[config.mk]
export PLATFORM = asap7
export DESIGN_NAME = atuador_porta
export DESIGN_NICKNAME = d
export VERILOG_FILES = /design/src/rtl/atuador_porta.sv
export SDC_FILE = /design/constraint.sdc
export NUM_CORES = 1
export LEC_CHECK = 0
export BUFFER_PORTS_ARGS = -buffer_cell BUFx4_ASAP7_75t_R
export CAP_MARGIN = 15
export CORE_AREA = 1 1 8.9 9.1
export CORNER = BC
export CTS_BUF_LIST = BUFx4_ASAP7_75t_R BUFx8_ASAP7_75t_R
export CTS_CLUSTER_DIAMETER = 15
export DETAILED_ROUTE_END_ITERATION = 12
export DIE_AREA = 0 0 9.9 10.1
export GPL_TIMING_DRIVEN = 0
export PLACE_DENSITY = 0.7
export SKIP_CTS_REPAIR_TIMING = 1
export SLEW_MARGIN = 20
export SYNTH_ARGS = -nofsm -noshare
export SYNTH_HDL_FRONTEND = slang
export SYNTH_SLANG_ARGS = --single-unit
[constraint.sdc]
# times in ps, capacitances in fF
create_clock -name clock -period 210 [get_ports clock]
set_clock_uncertainty 10 [all_clocks]
set_input_delay 10.5 -clock clock [delete_from_list [all_inputs] [get_ports clock]]
set_output_delay 10.5 -clock clock [all_outputs]
set_load 10 [all_outputs]
[src/rtl/atuador_porta.sv]
// Revolving-door actuator: debounces sensor status codes and drives
// motor, lock, alarm and busy outputs with timed actuations.
module atuador_porta #(
  parameter int DEBOUNCE     = 4,
  parameter int ROT_CYCLES   = 50,
  parameter int ALARM_CYCLES = 100,
  parameter int BLINK_HALF   = 10,
  parameter int CNT_W        = 8
) (
  input  logic       clock,
  input  logic       reset,
  input  logic [1:0] ledVerde,
  input  logic [1:0] ledVermelho,
  output logic       motor_fwd,
  output logic       motor_rev,
  output logic       trava,
  output logic       alarme,
  output logic       ocupado,
  output logic       erro
);

  localparam logic [3:0] C_IDLE  = 4'b0000;
  localparam logic [3:0] C_ENTRA = 4'b0100;
  localparam logic [3:0] C_METAL = 4'b0001;
  localparam logic [3:0] C_SAI   = 4'b1010;

  localparam logic [CNT_W-1:0] DEB_LAST = CNT_W'(DEBOUNCE - 1);
  localparam logic [CNT_W-1:0] DEB_MAX  = CNT_W'(DEBOUNCE);
  localparam logic [CNT_W-1:0] ROT_LAST = CNT_W'(ROT_CYCLES - 1);
  localparam logic [CNT_W-1:0] ALM_LAST = CNT_W'(ALARM_CYCLES - 1);
  localparam logic [CNT_W-1:0] BLK_LAST = CNT_W'(BLINK_HALF - 1);
  localparam logic [CNT_W-1:0] ONE      = CNT_W'(1);

  typedef enum logic [2:0] {
    REPOUSO,
    GIRA_FRENTE,
    GIRA_TRAS,
    ALARME,
    ESPERA
  } state_t;

  logic [3:0]       code_in;
  logic [3:0]       code_q;
  logic [3:0]       stable_q;
  logic [CNT_W-1:0] deb_q;
  logic             accept_q;

  state_t           state_q, state_d;
  logic [CNT_W-1:0] tmr_q, tmr_d;
  logic [CNT_W-1:0] blk_q, blk_d;
  logic             ph_q, ph_d;

  logic motor_fwd_q, motor_fwd_d;
  logic motor_rev_q, motor_rev_d;
  logic trava_q, trava_d;
  logic alarme_q, alarme_d;
  logic ocupado_q, ocupado_d;
  logic erro_q, erro_d;

  logic is_ent, is_sai, is_met, is_inv, is_rest;

  assign code_in = {ledVerde, ledVermelho};

  assign is_ent  = (stable_q == C_ENTRA);
  assign is_sai  = (stable_q == C_SAI);
  assign is_met  = (stable_q == C_METAL);
  assign is_inv  = !(is_ent || is_sai || is_met ||
                     stable_q == C_IDLE);
  assign is_rest = !(is_ent || is_sai || is_met);

  // Register the code, count stable cycles, pulse accept once per code
  always_ff @(posedge clock) begin
    if (reset) begin
      code_q   <= C_IDLE;
      stable_q <= C_IDLE;
      deb_q    <= '0;
      accept_q <= 1'b0;
    end else if (code_in != code_q) begin
      code_q   <= code_in;
      deb_q    <= ONE;
      accept_q <= (DEBOUNCE == 1);
      if (DEBOUNCE == 1) stable_q <= code_in;
    end else if (deb_q < DEB_MAX) begin
      deb_q    <= deb_q + ONE;
      accept_q <= (deb_q == DEB_LAST);
      if (deb_q == DEB_LAST) stable_q <= code_q;
    end else begin
      accept_q <= 1'b0;
    end
  end

  // State, timers and registered outputs
  always_ff @(posedge clock) begin
    if (reset) begin
      state_q     <= REPOUSO;
      tmr_q       <= '0;
      blk_q       <= '0;
      ph_q        <= 1'b0;
      motor_fwd_q <= 1'b0;
      motor_rev_q <= 1'b0;
      trava_q     <= 1'b1;
      alarme_q    <= 1'b0;
      ocupado_q   <= 1'b0;
      erro_q      <= 1'b0;
    end else begin
      state_q     <= state_d;
      tmr_q       <= tmr_d;
      blk_q       <= blk_d;
      ph_q        <= ph_d;
      motor_fwd_q <= motor_fwd_d;
      motor_rev_q <= motor_rev_d;
      trava_q     <= trava_d;
      alarme_q    <= alarme_d;
      ocupado_q   <= ocupado_d;
      erro_q      <= erro_d;
    end
  end

  // Next state and timer updates from the accepted code
  always_comb begin
    state_d = state_q;
    tmr_d   = tmr_q;
    blk_d   = blk_q;
    ph_d    = ph_q;
    unique case (state_q)
      REPOUSO: begin
        if (accept_q && is_ent) begin
          state_d = GIRA_FRENTE;
          tmr_d   = '0;
        end else if (accept_q && is_sai) begin
          state_d = GIRA_TRAS;
          tmr_d   = '0;
        end else if (accept_q && is_met) begin
          state_d = ALARME;
          tmr_d   = '0;
          blk_d   = '0;
          ph_d    = 1'b1;
        end
      end
      GIRA_FRENTE, GIRA_TRAS: begin
        if (accept_q && is_met) begin
          state_d = ALARME;
          tmr_d   = '0;
          blk_d   = '0;
          ph_d    = 1'b1;
        end else if (tmr_q == ROT_LAST) begin
          state_d = ESPERA;
          tmr_d   = '0;
        end else begin
          tmr_d = tmr_q + ONE;
        end
      end
      ALARME: begin
        if (accept_q && is_met) begin
          tmr_d = '0;
          blk_d = '0;
          ph_d  = 1'b1;
        end else if (tmr_q == ALM_LAST) begin
          state_d = ESPERA;
          tmr_d   = '0;
        end else begin
          tmr_d = tmr_q + ONE;
          if (blk_q == BLK_LAST) begin
            blk_d = '0;
            ph_d  = ~ph_q;
          end else begin
            blk_d = blk_q + ONE;
          end
        end
      end
      ESPERA: begin
        if (is_rest) state_d = REPOUSO;
      end
      default: begin
        state_d = REPOUSO;
        tmr_d   = '0;
      end
    endcase
  end

  // Outputs decoded from the upcoming state so they register with it
  always_comb begin
    motor_fwd_d = (state_d == GIRA_FRENTE);
    motor_rev_d = (state_d == GIRA_TRAS);
    trava_d     = !(state_d == GIRA_FRENTE ||
                    state_d == GIRA_TRAS);
    alarme_d    = (state_d == ALARME) && ph_d;
    ocupado_d   = (state_d != REPOUSO);
    erro_d      = accept_q && is_inv;
  end

  assign motor_fwd = motor_fwd_q;
  assign motor_rev = motor_rev_q;
  assign trava     = trava_q;
  assign alarme    = alarme_q;
  assign ocupado   = ocupado_q;
  assign erro      = erro_q;

endmodule
==> metrics, run 1 <==
TritonRoute pass-1 iters=2; Port Buf Inserts=10; Pleak=26.8 nW; outcome=finished with violations; total CTS buffers=5; clock latency on the worst-skew pair=43 ps; Core Util, Final=60.0%; Max Freq=4590 MHz; DP Cell Count=287; Synthesized Nets=~230; fin. max-slew vios=0; syn avg cell area=roughly 0.14 µm²; via count=1988; DRC=0; Bufs on Longest Clock Path=2; Routed Antenna Nets=0; WL final=443 µm; fraction of the mapped netlist area in compound gates=15.5%; part of the cycle the worst path needs=104%; main combinational cell family by area after synthesis=simple AND/OR/NAND/NOR gates; GRT Total Usage=5.43%; Rel. slew slack=87.3%; share of cells above drive strength 1=46.0%; post-synthesis cell type count=36; final hold violations=0; vias in the first global route=1730; Place WS=-23.8 ps; CTS Root Buffer Type=BUFx4; min Tclk post-route=218 ps; Synth Register Bits=43; CTS H-Tree Depth=2; simple-gate share of the synthesized area=31.1%; max-cap violation count=0; cell count after synthesis=approximately 220; Least-Margin Pin Slew=40.6 ps; wire per inst=~1.3 µm; Synth Cell Area=29.7 µm²; Area growth, synth to finish=23.8%; dpl hpwl=298 µm; routability congestion estimate=0.534; Syn. warnings=1; Setup crit start kind=register; HP Start=reset; CP max FO=6; largest net degree at the start of global routing=14; nets=281; final setup vio count=11; Initial Utilization=48.4%; first-pass GRT wire length=between 700 and 800 µm; Vias per Instance=5.95; gr ovfl total=0; Adder-Cell Fraction of Synth Area=0%; die width=9.90 µm; fin cells=334; Die ar.=100 µm²; Die Span Y=10.1 µm; fillcell total=about 310; Clk pin slew, worst setup/hold paths=17 ps; Crit Reg-Reg Startpoint=state_q[0]; post-synthesis xor/xnor area fraction=5.50%; # IOs=12; Critical Path Start=state_q[0]; Worst setup EP type=register; row count=29; CTS tree=built; asr flop ratio synth=0%; clock sink total=43; ant diodes=0; pwr/cell area=about 14000 nW/µm²; PnR worst setup slack=-7.95 ps; critical path type=reg2reg; Tot Pwr=0.531 mW; drt first-iter violations=24; critical path data arrival time=241 ps; Hold Path Class=in2reg; failing checks=negative setup slack; Core ar.=61.3 µm²; register area share after synthesis=a little over two fifths; Worst VDD drop=around 4200 µV; unrepaired setup endpoints after global routing=true; Synth Flop Type=DFFHQNx1; Worst Path Required=233 ps
[placed cells by master (no fill, tap or decap), types with 2 or more instances in the layout]
cell | synthesis | layout
AND3x1 | 13 | 13
BUFx6f | 1 | 2
AO21x1 | 5 | 5
OR4x2 | 1 | 2
NAND3x1 | 2 | 2
XNOR2x2 | 6 | 6
AO32x1 | 4 | 4
BUFx2 | 4 | 19
OA21x2 | 2 | 2
BUFx3 | 1 | 24
OR3x2 | 3 | 3
XOR2x2 | 2 | 2
AND4x2 | 1 | 2
OA31x2 | 2 | 2
OR5x1 | 4 | 4
NAND2x1 | 15 | 14
AND2x2 | 18 | 17
OA211x2 | 6 | 6
DFFHQNx2 | 0 | 7
AND2x4 | 1 | 2
BUFx4 | 0 | 16
INVx2 | 2 | 2
OR4x1 | 5 | 4
XOR2x1 | 2 | 2
NOR2x1 | 10 | 10
OR3x1 | 8 | 8
DFFHQNx1 | 43 | 36
OAI21x1 | 9 | 9
AOI211x1 | 2 | 2
AOI21x1 | 4 | 4
AND4x1 | 7 | 6
OR2x2 | 7 | 7
INVx1 | 24 | 24
[per-stage QoR]
| step | TNS [ps] | hold WS (ps) | instance area, µm² |
|---|---|---|---|
| after CTS | -171 | -25.4 | 33.3 |
| after global routing | -79.9 | 6.82 | 36.8 |
| after detailed placement | -200 | 22.5 | 32.5 |
| final | -25.9 | 5.72 | 36.8 |
| after floorplan | -60.0 | 3.46 | 29.8 |
| after global placement | -178 | 22.4 | 32.5 |
[cells by family after synthesis]
group           after synthesis
compound gates               37
flops                        43
xor+xnor                     10
buf+inv                      32
simple gates                 97
[state kept, by name (all words and copies together) (netlist names), 3 cells and up]
signal    cells
blk_q         8
deb_q         8
tmr_q         8
code_q        4
stable_q      4
state_q       3
[area by class of cell]
type                       instances  area, µm²  area share, %
multi-input combinational        144       15.6           42.5
sequential                        43       12.6           34.4
timing repair buffer              50       4.36           11.9
tap                               58       1.69           4.60
inverter                          26       1.18           3.21
clock buffer                       7      0.787           2.14
buffer                             5      0.437           1.19
clock inverter                     1     0.0583          0.159
[synthesized netlist by cell type, types with 2 or more instances]
master	count	area share [%]
AND4x1	7	2.4
INVx2	2	0.39
XOR2x1	2	1.2
OA211x2	6	2.4
INVx1	24	3.5
OA31x2	2	1.5
XNOR2x2	6	3.2
AND2x2	18	5.3
BUFx2	4	0.98
AO21x1	5	1.5
AOI211x1	2	1.2
OA21x2	2	0.69
XOR2x2	2	1.1
OR3x1	8	2.4
OR5x1	4	1.6
NAND3x1	2	1.1
AND3x1	13	3.8
OR4x1	5	1.7
NAND2x1	15	4.4
OAI21x1	9	3.5
AO32x1	4	1.6
DFFHQNx1	43	42
OR2x2	7	2.1
OR3x2	3	1.0
AOI21x1	4	1.6
NOR2x1	10	2.9
[worst max-delay path: stages, from the launching register on]
cell,delay (ps)
DFFHQNx2,51
AND2x2,24
OA31x2,20
AO32x1,25
BUFx6f,15
OR3x2,26
OR5x1,30
OAI21x1,7
[worst paths after layout]
path | slack (ps) | to | depth (start not counted)
setup / recovery | -8 | tmr_q[7] | 7
hold / removal | 6 | state_q[2] | 5
setup reg to reg | -8 | tmr_q[7] | 7
hold reg to reg | 25 | deb_q[2] | 1
[power breakdown]
group          leakage, nW  total (mW)  internal (mW)  switching [mW]
sequential            7.34       0.310          0.308         0.00167
combinational         18.8      0.0300         0.0177          0.0123
clock                0.641       0.191         0.0913          0.0995
[routing by layer]
layer,wire (µm),up-vias,global-route usage [%]
M7,0,-,0
M6,0,0,0
M5,10,0,2.07
M4,29,9,2.27
M3,221,57,10.9
M2,182,1062,11.3
M1,-,860,-
No activity file was read; power rests on OpenSTA's default activity.
==> run 2, diff against run 1 <==
==> constraint.sdc (replaced) <==
# times in ps, capacitances in fF
create_clock -name clock -period 210 [get_ports clock]
set_clock_uncertainty 10 [all_clocks]
set_input_delay 21 -clock clock [delete_from_list [all_inputs] [get_ports clock]]
set_output_delay 21 -clock clock [all_outputs]
set_load 10 [all_outputs]
==> metrics, run 2 (synthesized netlist as in run 1, its figures left out) <==
Critical R2R Capture=tmr_q[7]; most frequent cells in the layout=36 x DFFHQNx1, 24 x INVx1, 24 x BUFx3; outcome=finished with violations; Worst VDD drop=4250 µV (+0.49%); Die Span Y=10.1 µm (unchanged); first-pass GRT wire length=706 µm (unchanged); unrepaired setup endpoints after global routing=true; hold_ws=-0.871 ps (-6.59 ps); final hold violations=1 (+1); TritonRoute pass-1 iters=2 (unchanged); Crit Reg-Reg Startpoint=stable_q[2]; part of the cycle the worst path needs=104% (about the same); total CTS buffers=5 (unchanged); drt first-iter violations=12 (-50%); Max Freq=4590 MHz (about the same); clock sink total=43 (unchanged); via count=1943 (-2.3%); final setup vio count=10 (-1); cells along the critical path=INVx3, OR4x1, AO32x1, BUFx6f, OR3x2, OR5x1, OAI21x1; Bufs on Longest Clock Path=2 (unchanged); min Tclk post-route=218 ps (-0.0131 ps); dpl hpwl=298 µm (unchanged); cell family with most CP delay=simple AND/OR/NAND/NOR gates; CTS H-Tree Depth=2 (unchanged); Clk pin slew, worst setup/hold paths=20 ps (+3 ps); worst r2r path cells=7 (unchanged); Setup crit start kind=register; Worst Path Required=232 ps (about the same); HP Start=reset; CP max FO=6 (unchanged); Area growth, synth to finish=22.3%; Core ar.=61.3 µm² (unchanged); biggest regs=blk_q x8, deb_q x8, tmr_q x8; Least-Margin Pin Slew=40.5 ps (-0.0646 ps); CTS tree=built; PnR worst setup slack=-7.93 ps (+0.0131 ps); cell at the slowest stage of the critical path=DFFHQNx2; M4 wire length=27 µm (-6.9%); WHS Path Cells=3 (-2); ant diodes=0 (unchanged); M2 Wirelength=180 µm (-1.1%); cell area after layout=36.3 µm² (-1.2%); critical path data arrival time=240 ps (about the same); largest net degree at the start of global routing=14 (unchanged); WL M3=215 µm (-2.7%); Pleak=26.5 nW (-1.0%); Die ar.=100 µm² (unchanged); pwr/cell area=14600 nW/µm² (+0.86%); Worst setup EP type=register; routability congestion estimate=0.534 (unchanged); vias in the first global route=1730 (unchanged); Max stage delay on crit path=53 ps (about the same); Hold Path Class=in2reg; share of cells above drive strength 1=44.8% (-1.2 points); die width=9.90 µm (unchanged); fin. max-slew vios=0 (unchanged); GRT Total Usage=5.43% (unchanged); clock latency on the worst-skew pair=43 ps (about the same); Port Buf Inserts=10 (unchanged); gr ovfl total=0 (unchanged); Routed Antenna Nets=0 (unchanged); Critical path buffers and inverters=2 (+1); Initial Utilization=48.4% (unchanged); failing checks=negative hold slack, negative setup slack; CTS Root Buffer Type=BUFx4; # IOs=12 (unchanged); Vias per Instance=5.92 (-0.48%); wire per inst=1.32 µm (-0.70%); most common cell after layout, fill and taps aside=DFFHQNx1; critical path type=reg2reg; row count=29 (unchanged); Place WS=-23.8 ps (unchanged); Register-to-Register Setup Slack=-8 ps (about the same); max-cap violation count=0 (unchanged); Post-DP Area=32.5 µm² (unchanged); nets=275 (-2.1%); WL final=432 µm (-2.5%); Worst Hold End=accept_q; Rel. slew slack=87.3% (about the same); DRC=0 (unchanged)
run 2: cell count changes in the layout (fill, tap and decap cells not counted), sizes merged:
cell / previous run / this run
BUF: 62 / 56
run 2: worst max-delay path by stage:
stage                      from        to  slack, ps  cells past startpoint
floorplan           stable_q[0]  tmr_q[7]        -12                      7
global placement    stable_q[0]  tmr_q[7]        -22                      7
detailed placement  stable_q[0]  tmr_q[7]        -24                      7
CTS                 stable_q[0]  tmr_q[7]        -25                      7
global route        stable_q[3]  tmr_q[7]        -13                      7
finish              stable_q[2]  tmr_q[7]         -8                      7
run 2: where the power goes:
| part | total [mW] | switching, mW | leakage, nW | internal, mW |
|---|---|---|---|---|
| clock | 0.192 | 0.100 | 0.641 | 0.0913 |
| sequential | 0.310 | 0.00166 | 7.34 | 0.308 |
| combinational | 0.0274 | 0.0115 | 18.5 | 0.0158 |
| total | 0.529 | 0.114 | 26.5 | 0.416 |
run 2: layout make-up:
cell class                      count  area (µm²)
Clock inverter                      1      0.0583
Clock buffer                        7       0.787
Tap cell                           58        1.69
Fill cell                         319        25.0
Timing Repair Buffer               44        3.92
Inverter                           26        1.18
Multi-Input combinational cell    144        15.6
Sequential cell                    43        12.6
Buffer                              5       0.437
run 2: worst reg2reg max path, stage delays in order (launching register included):
cell      delay (ps)
DFFHQNx2          53
INVx3             11
OR4x1             31
AO32x1            24
BUFx6f            15
OR3x2             27
OR5x1             30
OAI21x1            7
run 2: stage by stage:
step	util (%)	total power, mW	std cells	hold WS [ps]	TNS [ps]
global placement	53.0	0.346	287	24.9	-178
detailed placement	53.0	0.346	287	25.2	-200
finish	59.3	0.529	328	-0.871	-25.1
global route	59.3	0.539	328	0.316	-80.4
floorplan	-	0.341	219	14.0	-60.0
CTS	54.3	0.527	295	-14.9	-171
run 2: metal layers:
layer,track usage [%],share of wire [%]
M2,11.3,42
M3,10.9,50
M4,2.27,6.3
M5,2.07,2.1
M6,0,0
M7,0,0
